==> config.mk <==
export PLATFORM = asap7
export DESIGN_NAME = dpll_lock_ctrl_flat
export DESIGN_NICKNAME = d
export VERILOG_FILES = /design/src/rtl/dpll_lock_ctrl_if.sv /design/src/rtl/dpll_lock_ctrl.sv /design/src/flat_wrapper.sv
export SDC_FILE = /design/constraint.sdc
export NUM_CORES = 1
export LEC_CHECK = 0
export BUFFER_PORTS_ARGS = -buffer_cell BUFx4_ASAP7_75t_R
export CAP_MARGIN = 15
export CORE_MARGIN = 1.5
export CORE_UTILIZATION = 33
export CORNER = TC
export DETAILED_ROUTE_END_ITERATION = 16
export GPL_TIMING_DRIVEN = 0
export HOLD_SLACK_MARGIN = 8.0
export MAX_ROUTING_LAYER = M5
export PLACE_DENSITY = 0.59
export SLEW_MARGIN = 15
export SYNTH_ARGS = -nofsm -noshare
export SYNTH_HDL_FRONTEND = slang
export SYNTH_SLANG_ARGS = --single-unit
==> constraint.sdc <==
# times in ps, capacitances in fF
create_clock -name clk_i -period 370 [get_ports clk_i]
set_input_delay 74 -clock clk_i [delete_from_list [all_inputs] [get_ports clk_i]]
set_output_delay 74 -clock clk_i [all_outputs]
set_load 10 [all_outputs]
==> src/rtl/dpll_lock_ctrl_if.sv <==
// Control/status bundle between the DPLL lock controller and its environment.
// lossCount_o exists only when DPLL_LOCK_STATS_EN is defined.
interface dpll_lock_ctrl_if;
  logic       enable_i;
  logic [6:0] divFactor_i;
  logic       forwarding_i;
  logic       slowing_i;
  logic [6:0] divFactor_o;
  logic       bypass_o;
  logic       locked_o;
  logic [1:0] state_o;
  logic       lockLost_o;
`ifdef DPLL_LOCK_STATS_EN
  logic [7:0] lossCount_o;

  modport master (
    output enable_i, divFactor_i, forwarding_i, slowing_i,
    input  divFactor_o, bypass_o, locked_o, state_o, lockLost_o, lossCount_o
  );
  modport slave (
    input  enable_i, divFactor_i, forwarding_i, slowing_i,
    output divFactor_o, bypass_o, locked_o, state_o, lockLost_o, lossCount_o
  );
`else
  modport master (
    output enable_i, divFactor_i, forwarding_i, slowing_i,
    input  divFactor_o, bypass_o, locked_o, state_o, lockLost_o
  );
  modport slave (
    input  enable_i, divFactor_i, forwarding_i, slowing_i,
    output divFactor_o, bypass_o, locked_o, state_o, lockLost_o
  );
`endif
endinterface

==> src/rtl/dpll_lock_ctrl.sv <==
// DPLL lock controller: window-based correction counting drives IDLE/ACQUIRE/TRACK/LOCKED.
// Optional loss statistics output enabled by macro DPLL_LOCK_STATS_EN.
module dpll_lock_ctrl #(
  parameter int WINDOW_LEN    = 64,
  parameter int LOCK_THRESH   = 2,
  parameter int LOCK_WINDOWS  = 4,
  parameter int UNLOCK_THRESH = 8
) (
  input logic            clk_i,
  input logic            reset_i,
  dpll_lock_ctrl_if.slave bus
);

  typedef enum logic [1:0] {
    IDLE    = 2'b00,
    ACQUIRE = 2'b01,
    TRACK   = 2'b10,
    LOCKED  = 2'b11
  } state_t;

  localparam logic [15:0] WIN_LAST    = 16'(WINDOW_LEN - 1);
  localparam logic [15:0] LOCK_LIM    = 16'(LOCK_THRESH);
  localparam logic [15:0] UNLOCK_LIM  = 16'(UNLOCK_THRESH);
  localparam logic [8:0]  QUIET_GOAL  = 9'(LOCK_WINDOWS);
  localparam logic [6:0]  DIV_DEFAULT = 7'd10;

  function automatic logic [15:0] sat_inc16(input logic [15:0] v, input logic inc);
    if (inc && (v != 16'hFFFF)) return v + 16'd1;
    return v;
  endfunction

  state_t      state, state_nxt;
  logic [15:0] win_cnt, win_cnt_nxt;
  logic [15:0] corr_cnt, corr_cnt_nxt;
  logic [7:0]  quiet_cnt, quiet_cnt_nxt;
  logic [6:0]  div_q, div_nxt;
  logic        lock_lost_q, locked_q, bypass_q;
  logic        lost_nxt;
  logic        pulse, win_end, quiet_win;
  logic [15:0] eval_cnt;
  logic [8:0]  quiet_inc;

  always_ff @(posedge clk_i) begin
    if (reset_i) state <= IDLE;
    else         state <= state_nxt;
  end

  always_comb begin
    pulse     = bus.forwarding_i | bus.slowing_i;
    win_end   = (win_cnt == WIN_LAST);
    eval_cnt  = sat_inc16(corr_cnt, pulse);
    quiet_win = (eval_cnt <= LOCK_LIM);
    quiet_inc = {1'b0, quiet_cnt} + 9'd1;

    state_nxt     = state;
    quiet_cnt_nxt = quiet_cnt;
    div_nxt       = div_q;

    // Disable wins over any window-end decision made in the same cycle.
    if (!bus.enable_i) begin
      state_nxt = IDLE;
    end else begin
      case (state)
        IDLE: begin
          if (bus.divFactor_i >= 7'd2) begin
            state_nxt = ACQUIRE;
            div_nxt   = bus.divFactor_i;
          end
        end
        ACQUIRE: if (win_end) state_nxt = TRACK;
        TRACK: begin
          if (win_end) begin
            if (quiet_win) begin
              quiet_cnt_nxt = quiet_inc[7:0];
              if (quiet_inc >= QUIET_GOAL) state_nxt = LOCKED;
            end else begin
              quiet_cnt_nxt = '0;
            end
          end
        end
        LOCKED: if (win_end && (eval_cnt >= UNLOCK_LIM)) state_nxt = TRACK;
        default: state_nxt = IDLE;
      endcase
    end

    if (state_nxt != TRACK) quiet_cnt_nxt = '0;
    lost_nxt = (state == LOCKED) && (state_nxt == TRACK);

    // A state change starts a fresh window; IDLE keeps both counters parked at zero.
    if ((state_nxt != state) || (state == IDLE) || win_end) begin
      win_cnt_nxt  = '0;
      corr_cnt_nxt = '0;
    end else begin
      win_cnt_nxt  = win_cnt + 16'd1;
      corr_cnt_nxt = eval_cnt;
    end
  end

  always_ff @(posedge clk_i) begin
    if (reset_i) begin
      win_cnt     <= '0;
      corr_cnt    <= '0;
      quiet_cnt   <= '0;
      div_q       <= DIV_DEFAULT;
      lock_lost_q <= 1'b0;
      locked_q    <= 1'b0;
      bypass_q    <= 1'b1;
    end else begin
      win_cnt     <= win_cnt_nxt;
      corr_cnt    <= corr_cnt_nxt;
      quiet_cnt   <= quiet_cnt_nxt;
      div_q       <= div_nxt;
      lock_lost_q <= lost_nxt;
      locked_q    <= (state_nxt == LOCKED);
      bypass_q    <= (state_nxt == IDLE);
    end
  end

  assign bus.state_o     = state;
  assign bus.divFactor_o = div_q;
  assign bus.lockLost_o  = lock_lost_q;
  assign bus.locked_o    = locked_q;
  assign bus.bypass_o    = bypass_q;

`ifdef DPLL_LOCK_STATS_EN
  logic [7:0] loss_cnt;

  always_ff @(posedge clk_i) begin
    if (reset_i)                          loss_cnt <= '0;
    else if (lost_nxt && loss_cnt != 8'hFF) loss_cnt <= loss_cnt + 8'd1;
  end

  assign bus.lossCount_o = loss_cnt;
`endif

endmodule

==> src/flat_wrapper.sv <==
// flat-port wrapper written by rule: the top's interface ports become plain ports
module dpll_lock_ctrl_flat 
#(
  parameter int WINDOW_LEN    = 64,
  parameter int LOCK_THRESH   = 2,
  parameter int LOCK_WINDOWS  = 4,
  parameter int UNLOCK_THRESH = 8
)
  (clk_i, reset_i, bus_enable_i, bus_divFactor_i, bus_forwarding_i, bus_slowing_i, bus_divFactor_o, bus_bypass_o, bus_locked_o, bus_state_o, bus_lockLost_o);
  dpll_lock_ctrl_if bus_i ();
  input logic clk_i;
  input logic reset_i;
  input wire logic [$bits(bus_i.enable_i)-1:0] bus_enable_i;
  input wire logic [$bits(bus_i.divFactor_i)-1:0] bus_divFactor_i;
  input wire logic [$bits(bus_i.forwarding_i)-1:0] bus_forwarding_i;
  input wire logic [$bits(bus_i.slowing_i)-1:0] bus_slowing_i;
  output wire logic [$bits(bus_i.divFactor_o)-1:0] bus_divFactor_o;
  output wire logic [$bits(bus_i.bypass_o)-1:0] bus_bypass_o;
  output wire logic [$bits(bus_i.locked_o)-1:0] bus_locked_o;
  output wire logic [$bits(bus_i.state_o)-1:0] bus_state_o;
  output wire logic [$bits(bus_i.lockLost_o)-1:0] bus_lockLost_o;
  assign bus_i.enable_i = bus_enable_i;
  assign bus_i.divFactor_i = bus_divFactor_i;
  assign bus_i.forwarding_i = bus_forwarding_i;
  assign bus_i.slowing_i = bus_slowing_i;
  assign bus_divFactor_o = bus_i.divFactor_o;
  assign bus_bypass_o = bus_i.bypass_o;
  assign bus_locked_o = bus_i.locked_o;
  assign bus_state_o = bus_i.state_o;
  assign bus_lockLost_o = bus_i.lockLost_o;
  dpll_lock_ctrl #(.WINDOW_LEN(WINDOW_LEN), .LOCK_THRESH(LOCK_THRESH), .LOCK_WINDOWS(LOCK_WINDOWS), .UNLOCK_THRESH(UNLOCK_THRESH)) u_core (.clk_i(clk_i), .reset_i(reset_i), .bus(bus_i));
endmodule
# == Word-level counts from Yosys, hierarchy flattened ==
# Cells that the tools add are included.
# W data, S select, Z words.
# word_totals
regBits,52
word_cells,48
# op_classes
n_bitwise,1
n_mux,12
order_cmp,4
add_sub_neg,3
reduce_logical,11
eq_ne,9
# ops
op,n
$add A16 B1 Y16 const B,2
$mux W16,2
$eq A16 B6 Y1 const B,1
$ge A16 B4 Y1 const B,1
$le A16 B2 Y1 const B,1
$ne A16 B16 Y1 const B,1
$mux W2,7
$add A8 B1 Y9 const B,1
$ge A9 B3 Y1 const B,1
$eq A2 B2 Y1 const B,4
$mux W8,1
$pmux W2 S4,1
$ge A7 B2 Y1 const B,1
$reduce_and A3 Y1,2
$logic_not A2 Y1,2
$reduce_or A2 Y1,2
$logic_and A1 B1 Y1,3
$eq A2 B1 Y1 const B,1
$logic_or A1 B1 Y1,2
$ne A2 B2 Y1,1
$ne A2 B2 Y1 const B,1
$mux W1,1
$or A1 B1 Y1,1

# == Depth between registers and ports, before layout ==
# Gate-level depths: netlist of run 1.
# depth
ltp_word,13
depth_mapped,10
depth_no_buf,8

# == Worst setup path before layout of run 1 ==
# No wires, ideal clock.
# synth_path
path_kind,reg2reg
start,register u_core.win_cnt[0]
end,register u_core.win_cnt[15]
path_stages_with_launch,9
arrival_time_ps,372.9
setup_ps,17.3
setup_slack_ps,-20.2
cell_sequence,DFFHQNx1 > OR5x1 > OR3x1 > OR3x1 > OR3x1 > OR3x1 > OR3x1 > XOR2x2 > AND2x2
# synth_between
elab_chain_cells,9
# synth_lines
item,line,rtl
"start, declared",dpll_lock_ctrl.sv:33,"logic [15:0] win_cnt, win_cnt_nxt;"
"start signal, assigned",dpll_lock_ctrl.sv:109,win_cnt <= win_cnt_nxt;
$eq A16 B6 Y1,dpll_lock_ctrl.sv:50,win_end = (win_cnt == WIN_LAST);
$logic_and A1 B1 Y1,dpll_lock_ctrl.sv:81,LOCKED: if (win_end && (eval_cnt >= UNLOCK_LIM)) state_nxt = TRACK;
$mux W2,dpll_lock_ctrl.sv:81,
$pmux W2 S4,dpll_lock_ctrl.sv:63,case (state)
$mux W2,dpll_lock_ctrl.sv:60,if (!bus.enable_i) begin
$ne A2 B2 Y1,dpll_lock_ctrl.sv:90,if ((state_nxt != state) || (state == IDLE) || win_end) begin
$logic_or A1 B1 Y1 (2 in a row),dpll_lock_ctrl.sv:90,
$reduce_or A2 Y1 (no source line),n/a,
# Parallel ways exist; a longest one is shown, timed or not.
# A chain may end at the register's enable or synchronous reset.

# == Worst setup path in the final report of run 1 ==
# layout_path
start,register u_core.corr_cnt[4]
end,register u_core.quiet_cnt[0]
# layout_between
elab_chain_cells,11
# layout_lines
item,line,rtl
"start, declared",dpll_lock_ctrl.sv:34,"logic [15:0] corr_cnt, corr_cnt_nxt;"
"start signal, assigned",dpll_lock_ctrl.sv:110,corr_cnt <= corr_cnt_nxt;
"parallel branches: the longest is 3 deep, another holds $add A16 B1 Y16",n/a,
$mux W16 *,dpll_lock_ctrl.sv:29,return v;
$le A16 B2 Y1 / $ge A16 B4 Y1 (equally long branches),"dpll_lock_ctrl.sv:52, dpll_lock_ctrl.sv:81",
$mux W2 / $logic_and A1 B1 Y1 (equally long branches),"dpll_lock_ctrl.sv:73, dpll_lock_ctrl.sv:81",
$mux W2 (on tied branches),"dpll_lock_ctrl.sv:72, dpll_lock_ctrl.sv:81",
$pmux W2 S4,dpll_lock_ctrl.sv:63,
$mux W2,dpll_lock_ctrl.sv:60,
$ne A2 B2 Y1,dpll_lock_ctrl.sv:86,if (state_nxt != TRACK) quiet_cnt_nxt = '0;
$reduce_or A2 Y1 (no source line),n/a,
"end signal, assigned",dpll_lock_ctrl.sv:111,quiet_cnt <= quiet_cnt_nxt;
"end, declared",dpll_lock_ctrl.sv:35,"logic [7:0] quiet_cnt, quiet_cnt_nxt;"
# Every way passes the cells marked *. The select of a mux whose other input is x is not followed.

==> flow_summary.toml, run 1 <==
[layout]
final_layout_size_suffix_gt1_frac = 0.3569
num_antenna_cells = 0
instances_no_fill = 431
seqCellArea_um2 = 15.16
final_area_um2 = 46.06
area_growth_pct = 20.89
nFillCells = 551
multi_input_area_um2 = 21.61
num-nets-final = 364

[detailed_routing]
wire_per_inst_um = 1.650
drtPass1Iterations = 4
drt_iter0_markers = 62
vias = 2751
vias_per_cell = 6.383
routed_wl_um = 711
antenna_left = 0
post-route-drc-count = 0

[clocking]
hold_buffers = 0
clockRootBuffer = "BUFx4"
clk_path_buf_depth = 2
cts_tree = "built"
clkTransAtPathRegs_ps = 29
clkSinkCount = 52
cts_buffers = 5
h-tree-depth = 2
worstSkewPairLatency_ps = 60

[min_path]
hp-start = "reset_i"
hold_path_class = "in2reg"

[job]
cap_violations = 0

[timing]
hold_viol_final = 0
slew_headroom = 0.6849
slew_violations = 0
period_share = 0.9998
period_needed_ps = 369.9
worst_hold_slack_ps = 32.22
rsz0062_at_grt = "yes"
max_freq_mhz = 2703
setup-tns-final_ps = 0
worstMarginPinSlew_ps = 100.8
finalSetupViolations = 0
final.setup_skew_ps = 3.735

[logic_synthesis]
yosys_register_bits = 52
ys_seq_area_frac = 0.3980
syn_area_um2 = 38.10
synth_area_leaders = "DFFHQNx1 40%, AND3x1 8.5%, NOR2x1 7.3%, OA21x2 5.9%, NAND2x1 5.1%"
synth_warnings = 1
synth_top_cell_by_area = "DFFHQNx1"
synthesis.nets = 311
synthCells = 299
synth_top_area_frac = 0.3980
yosysUniqueCellTypes = 29
syn_avg_cell_area_um2 = 0.1274

[floorplanning]
fp.dieW_um = 13.74
die_h_um = 13.74
initial_core_util = 0.3384
io_pins = 24
fp.dieArea_um2 = 188.9
core_um2 = 112.6
rows = 39

[worst_setup_path]
crit_path_max_fanout = 8
critPathKind = "reg2reg"
cp.arrival_ps = 419
startpoint_type = "register"
endpoint_kind = "register"
r2r-start = "u_core.corr_cnt[4]"
worstPathRequired_ps = 420
crit_start = "u_core.corr_cnt[4]"

[global_route]
grt.m3_usage = 0.08621
grt_overflow_total = 0
grt_most_used_layer = "M2"
grt_pass1_vias = 2520
grt_pass1_wl_um = 1142
grt_usage = 0.05872
grt_max_degree = 16
m2_usage = 0.1060
grtUsagem4 = 0.01443

[placement]
dp_hpwl_um = 494.7
gp_congestion = 0.5446
placed_area_um2 = 42.85
place_inst = 400
io_buffers = 23

[pwr]
power_leakage_nw = 46.93
p_per_area_nw_per_um2 = 6787
ir_worst_vdd_v = 0.003629

[run_status]
outcome = "finished, final reports clean"
critical path, cell delays in order (launching register included):
cell,delay (ps)
DFFHQNx1,58
OR5x1,54
BUFx6f,24
OR5x1,49
XNOR2x1,17
AO32x1,28
AND5x1,37
OA211x2,41
AND3x1,28
OA21x2,21
final cells by class:
cell class | count | share of cell area
multi-input combinational | 217 | 0.4691
sequential | 52 | 0.3292
timing repair buffer | 46 | 0.09465
tap | 78 | 0.04938
clock buffer | 8 | 0.02469
inverter | 26 | 0.02469
buffer | 4 | 0.008230
routing by layer:
metal  vias to the layer above  routed length, um
M1                        1151                  -
M2                        1479                317
M3                         103                336
M4                          18                 41
M5                           0                 16
M6                           0                  0
M7                           -                  0
per-stage QoR:
| stage | worst slack (ps) | utilization | total power, mW |
|---|---|---|---|
| floorplan | -20.24 | - | 0.1965 |
| detailed placement | -37.58 | 0.3806 | 0.2062 |
| finish | 0.08651 | 0.4091 | 0.3126 |
| global placement | -35.32 | 0.3806 | 0.2062 |
| CTS | 0.1640 | 0.4055 | 0.3155 |
| global route | -5.487 | 0.4091 | 0.3207 |
what timing repair did:
| action | CTS | global route |
|---|---|---|
| pin swaps | 4 | 6 |
| gates resized for setup | 3 | 1 |
| setup buffers | 18 | 5 |
| gates cloned | 0 | 1 |
| setup endpoints to repair | 11 | 11 |
final timing paths:
| check | endpoint | slack [ps] | depth (start not counted) |
|---|---|---|---|
| max | u_core.quiet_cnt[0] | 0.09 | 9 |
| min | u_core.bus.state_o[0] | 32 | 2 |
| max reg2reg | u_core.quiet_cnt[0] | 0.09 | 9 |
| min reg2reg | u_core.win_cnt[10] | 69 | 2 |
cell families (layout without fill, tap and decap cells):
| logic type | Yosys count | count (layout) | share of synthesized area |
|---|---|---|---|
| and+or+nand+nor | 150 | 150 | 0.3582 |
| AOI/OAI and AO/OA | 57 | 58 | 0.1638 |
| DFF | 52 | 52 | 0.3980 |
| buffers and inverters | 31 | 84 | 0.04171 |
| xor gates and xnor gates | 9 | 9 | 0.03827 |
cells in the final DEF (no fill, tap or decap), types with 7 or more instances in the layout:
cell type and instances:
AND4x1 7, AND3x1 37, AO21x1 12, DFFHQNx1 52, BUFx4 28, INVx1 26, NAND2x1 22, OA211x2 9
BUFx3 24, OR3x1 12, OR2x2 14, AND2x2 10, NOR2x1 32, OA21x2 23
synth_stat cells:
master	instances
AOI21x1	2
BUFx3	1
XOR2x2	5
OA211x2	9
INVx1	26
AOI211x1	2
AO21x1	13
OR3x1	13
NOR3x1	1
XNOR2x1	1
AND2x2	10
AND3x1	37
AO221x1	1
AND4x1	7
DFFHQNx1	52
BUFx6f	1
AO32x1	2
NOR2x1	32
OA21x2	22
XNOR2x2	3
AND5x1	4
OR4x1	4
NAND2x1	22
OR5x1	6
AO211x2	1
OAI21x1	3
BUFx2	3
AO22x1	2
OR2x2	14
power by group:
| group | internal, mW | switching (mW) |
|---|---|---|
| Combinational | 0.0122 | 0.0176 |
| Sequential | 0.168 | 0.00111 |
| Clock | 0.0590 | 0.0546 |
| Total | 0.239 | 0.0732 |
state kept, by name (all words and copies together), names as in the netlist:
name,flops
u_core.corr_cnt,16
u_core.win_cnt,16
u_core.quiet_cnt,8
u_core.bus.divFactor_o,7
u_core.bus.state_o,2
u_core.bus.bypass_o,1
u_core.bus.lockLost_o,1
u_core.bus.locked_o,1
No activity file was read; power rests on OpenSTA's default activity.
==> run 2, diff against run 1 <==
--- a/config.mk
+++ b/config.mk
@@ -7,14 +7,14 @@
 export LEC_CHECK = 0
 export BUFFER_PORTS_ARGS = -buffer_cell BUFx4_ASAP7_75t_R
 export CAP_MARGIN = 15
-export CORE_MARGIN = 1.5
+export CORE_MARGIN = 1
 export CORE_UTILIZATION = 33
 export CORNER = TC
 export DETAILED_ROUTE_END_ITERATION = 16
 export GPL_TIMING_DRIVEN = 0
 export HOLD_SLACK_MARGIN = 8.0
 export MAX_ROUTING_LAYER = M5
-export PLACE_DENSITY = 0.59
+export PLACE_DENSITY = 0.53
 export SLEW_MARGIN = 15
 export SYNTH_ARGS = -nofsm -noshare
 export SYNTH_HDL_FRONTEND = slang
==> flow_summary.toml, run 2 (synthesized netlist as in run 1, its figures left out) <==
[run_status]
outcome = "finished with violations"
violations = "negative setup slack"

[clocking]
clkSinkCount = 52
clk_path_buf_depth = 2
h-tree-depth = 2
cts_tree = "built"
worstSkewPairLatency_ps = 60
hold_buffers = 0
cts_buffers = 5
clkTransAtPathRegs_ps = 31
clockRootBuffer = "BUFx4"

[timing]
worstMarginPinSlew_ps = 104.4
worst_hold_slack_ps = 30.04
period_needed_ps = 378.2
rsz0062_at_grt = "yes"
setup-tns-final_ps = -38.45
period_share = 1.022
hold_viol_final = 0
fin_ws_ps = -8.213
max_freq_mhz = 2644
final.setup_skew_ps = 4.977
slew_headroom = 0.6738
slew_violations = 0
finalSetupViolations = 8

[floorplanning]
die_h_um = 12.74
fp.dieW_um = 12.74
io_pins = 24
initial_core_util = 0.3384
core_um2 = 112.6
fp.dieArea_um2 = 162.4
rows = 39

[detailed_routing]
drtPass1Iterations = 4
vias = 2746
vias_per_cell = 6.269
post-route-drc-count = 0
drt_iter0_markers = 66
antenna_left = 0
wire_per_inst_um = 1.619
routed_wl_um = 709

[job]
cap_violations = 0

[layout]
layout_commonest_cell = "DFFHQNx1"
final_area_um2 = 46.50
area_growth_pct = 22.04
final_layout_size_suffix_gt1_frac = 0.3778
num_antenna_cells = 0
num-nets-final = 371
finish.utilization = 0.4130
layout_common_cells = "52 x DFFHQNx1, 36 x AND3x1, 32 x NOR2x1"
top_regs = "u_core.corr_cnt: 16 flops, u_core.win_cnt: 16 flops, u_core.quiet_cnt: 8 flops"

[placement]
dp_hpwl_um = 494.2
io_buffers = 23
placed_area_um2 = 42.85
gp_congestion = 0.5436
dpl_worst_slack_ps = -37.53

[pwr]
p_per_area_nw_per_um2 = 6133
ir_worst_vdd_v = 0.002825
power_leakage_nw = 47.93

[worst_setup_path]
cp_slowest_cell = "DFFHQNx1"
slowest_delay_ps = 68
endpoint_kind = "register"
path_cells = "OR5x1 -> BUFx6f -> OR5x1 -> XNOR2x1 -> AO32x1 -> AND5x1 -> OA211x2 -> OA21x2 -> OA21x2"
cp.arrival_ps = 426
worstPathRequired_ps = 417
critPathKind = "reg2reg"
startpoint_type = "register"
crit_path_max_fanout = 8

[global_route]
grt_max_degree = 17
grt_pass1_wl_um = 1145
grt_overflow_total = 0
grt_pass1_vias = 2515
grt_usage = 0.06952

[min_path]
hold_path_class = "in2reg"
## run 2: changes by cell type in the layout (fill, tap and decap cells not counted), sizes merged
cell	delta
BUF	+5
INV	+2
## run 2: stage by stage
stage | instances | total power, mW
global route | 438 | 0.2933
detailed placement | 400 | 0.2062
finish | 438 | 0.2852
global placement | 400 | 0.2062
floorplan | 299 | 0.1965
CTS | 425 | 0.2881
## run 2: where the power goes
| part | switching [mW] | total [mW] | internal, mW |
|---|---|---|---|
| clock network | 0.0557 | 0.0861 | 0.0305 |
| registers | 0.00119 | 0.169 | 0.168 |
| logic | 0.0175 | 0.0298 | 0.0123 |
## run 2: what timing repair did
action / 4_1_cts / 5_1_grt
pin swaps: 13 / 14
setup buffers: 17 / 13
endpoints found under the setup margin: 13 / 13
cloned: 1 / 0
resized for setup: 2 / 4
## run 2: routing by layer
layer	GRT usage	routed length [um]	part of all wire
M3	0.1005	333	0.47
M5	0.01279	11	0.016
M7	-	0	0
M4	0.01506	36	0.051
M6	-	0	0
M2	0.1328	328	0.46
## run 2: path summary, 6_finish.rpt
path                      endpoint               start  slack, ps  cells after the start
max            u_core.quiet_cnt[1]  u_core.corr_cnt[0]         -8                      9
min          u_core.bus.state_o[0]             reset_i         30                      2
max reg2reg    u_core.quiet_cnt[1]  u_core.corr_cnt[0]         -8                      9
min reg2reg     u_core.win_cnt[12]  u_core.win_cnt[12]         68                      2
## run 2: worst max-delay path: cells and delay by family, from the launching register on
family | cells | cell delay [ps]
AND/OR/NAND/NOR | 3 | 137
XOR/XNOR | 1 | 17
flip-flops | 1 | 68
AO/OA/AOI/OAI | 4 | 116
buffers and inverters | 1 | 25
## run 2: final cells by class
cell class	count	area, um2
Inverter	26	1.137
Tap cell	78	2.274
Clock inverter	2	0.1895
Clock buffer	6	0.5832
Sequential cell	52	15.16
Timing Repair Buffer	53	4.972
Fill cell	614	66.09
Multi-Input combinational cell	217	21.81
Buffer	4	0.3645
==> run 3, diff against run 2 <==
--- a/config.mk
+++ b/config.mk
@@ -8,13 +8,13 @@
 export BUFFER_PORTS_ARGS = -buffer_cell BUFx4_ASAP7_75t_R
 export CAP_MARGIN = 15
 export CORE_MARGIN = 1
-export CORE_UTILIZATION = 33
+export CORE_UTILIZATION = 54
 export CORNER = TC
 export DETAILED_ROUTE_END_ITERATION = 16
 export GPL_TIMING_DRIVEN = 0
 export HOLD_SLACK_MARGIN = 8.0
 export MAX_ROUTING_LAYER = M5
-export PLACE_DENSITY = 0.53
+export PLACE_DENSITY = 0.78
 export SLEW_MARGIN = 15
 export SYNTH_ARGS = -nofsm -noshare
 export SYNTH_HDL_FRONTEND = slang
==> flow_summary.toml, run 3 (synthesized netlist as in run 1, its figures left out) <==
[timing]
period_share = 0.9959
worstMarginPinSlew_ps = 99.11
max_freq_mhz = 2714
slew_headroom = 0.6903
fin_ws_ps = 1.528
slew_violations = 0
finalSetupViolations = 0
final.setup_skew_ps = 6.993
hold_viol_final = 0
period_needed_ps = 368.5
rsz0062_at_grt = "yes"

[clocking]
hold_buffers = 0
clk_path_buf_depth = 2
cts_tree = "built"
clockRootBuffer = "BUFx2"
clkTransAtPathRegs_ps = 51
cts_buffers = 5
clkSinkCount = 52
worstSkewPairLatency_ps = 59
h-tree-depth = 2

[placement]
io_buffers = 23
placed_area_um2 = 42.33
dp_hpwl_um = 476.9
gp_congestion = 0.5466
dpl_worst_slack_ps = -37.80

[layout]
multi_input_area_um2 = 21.68
layout_common_cells = "52 x DFFHQNx1, 37 x AND3x1, 31 x NOR2x1"
num-nets-final = 369
final_area_um2 = 45.88
layout_commonest_cell = "DFFHQNx1"
nFillCells = 358
area_growth_pct = 20.43
seqCellArea_um2 = 15.16
final_layout_size_suffix_gt1_frac = 0.3715
num_antenna_cells = 0
top_regs = "u_core.corr_cnt: 16 flops, u_core.win_cnt: 16 flops, u_core.quiet_cnt: 8 flops"

[global_route]
grt_overflow_total = 0
grt_pass1_vias = 2629
grt_usage = 0.1006
grt_pass1_wl_um = 1137
grt_max_degree = 17

[min_path]
hold_path_class = "in2reg"
hp-start = "reset_i"
whs_path_depth = 2
hold_end = "u_core.bus.state_o[0]"

[worst_setup_path]
crit_path_max_fanout = 4
critPathKind = "reg2reg"
startpoint_type = "register"
endpoint_kind = "register"
r2r-end = "u_core.win_cnt[15]"
r2r_setup_slack_ps = 2
ff2ff_path_depth = 8
cp.arrival_ps = 416
r2r-start = "u_core.win_cnt[2]"
worstPathRequired_ps = 418

[detailed_routing]
antenna_left = 0
routed_wl_um = 686
vias_per_cell = 6.746
drtPass1Iterations = 4
vias = 2820
wire_per_inst_um = 1.641
post-route-drc-count = 0
drt_iter0_markers = 88

[pwr]
p_per_area_nw_per_um2 = 6506
power_leakage_nw = 47.80
finalPower_mw = 0.2985
ir_worst_vdd_v = 0.001910

[floorplanning]
initial_core_util = 0.5619
core_um2 = 67.80
die_h_um = 10.40
fp.dieArea_um2 = 108.1
rows = 30
fp.dieW_um = 10.40
io_pins = 24

[job]
cap_violations = 0

[run_status]
outcome = "finished, final reports clean"
[run 3: how the worst max path moves through the flow]
stage,start,end,slack (ps),cells after the start
5_1_grt,u_core.corr_cnt[10],u_core.quiet_cnt[0],-3,8
6_report,u_core.win_cnt[2],u_core.win_cnt[15],2,8
3_3_place_gp,u_core.win_cnt[0],u_core.win_cnt[15],-34,8
4_1_cts,u_core.corr_cnt[5],u_core.quiet_cnt[0],0.3,9
3_5_place_dp,u_core.win_cnt[0],u_core.win_cnt[15],-38,8
2_1_floorplan,u_core.win_cnt[0],u_core.win_cnt[15],-20,8
[run 3: report_power, final]
part	switching (mW)	leakage, nW	internal [mW]
Sequential	0.00114	11.4	0.168
Clock	0.0548	1.25	0.0451
Combinational	0.0176	35.1	0.0122
[run 3: layout make-up]
| cell class | count | area share |
|---|---|---|
| plain buffers | 4 | 0.008262 |
| clock buffers | 7 | 0.01907 |
| clock inverters | 1 | 0.002224 |
| inverters | 26 | 0.02479 |
| multi-input cells | 217 | 0.4725 |
| flip-flops and latches | 52 | 0.3305 |
| well taps | 60 | 0.03813 |
| repair buffers | 51 | 0.1045 |
[run 3: through the flow]
| stage | hold slack (ps) | cells | utilization | setup TNS, ps |
|---|---|---|---|---|
| floorplan | 63.46 | 299 | - | -24.51 |
| global placement | 65.73 | 382 | 0.6243 | -175.9 |
| detailed placement | 67.13 | 382 | 0.6243 | -190.5 |
| CTS | 26.79 | 408 | 0.6634 | 0 |
| global route | 25.35 | 418 | 0.6768 | -11.94 |
| finish | 28.31 | 418 | 0.6768 | 0 |
[run 3: routing by layer]
| layer | vias up | track usage | wire, um |
|---|---|---|---|
| M1 | 1161 | - | - |
| M2 | 1524 | 0.1730 | 274 |
| M3 | 121 | 0.1639 | 354 |
| M4 | 14 | 0.01811 | 48 |
| M5 | 0 | 0.01806 | 9 |
| M6 | 0 | - | 0 |
| M7 | - | - | 0 |
[run 3: what timing repair did]
| action | CTS | global route |
|---|---|---|
| setup buffers | 18 | 10 |
| endpoints found under the hold margin | 0 | 0 |
| pin swaps | 6 | 6 |
| gates cloned | 0 | 1 |
| setup endpoints to repair | 13 | 11 |
| resized for setup | 4 | 2 |
[run 3: worst max-delay path, cell delays in order, from the launching register on]
cell and delay (ps):
DFFHQNx1 64, OR5x1 53, OR3x1 40, OR3x1 36, OR3x1 39, OR3x1 37
OR3x1 35, XOR2x2 35, AND2x2 19
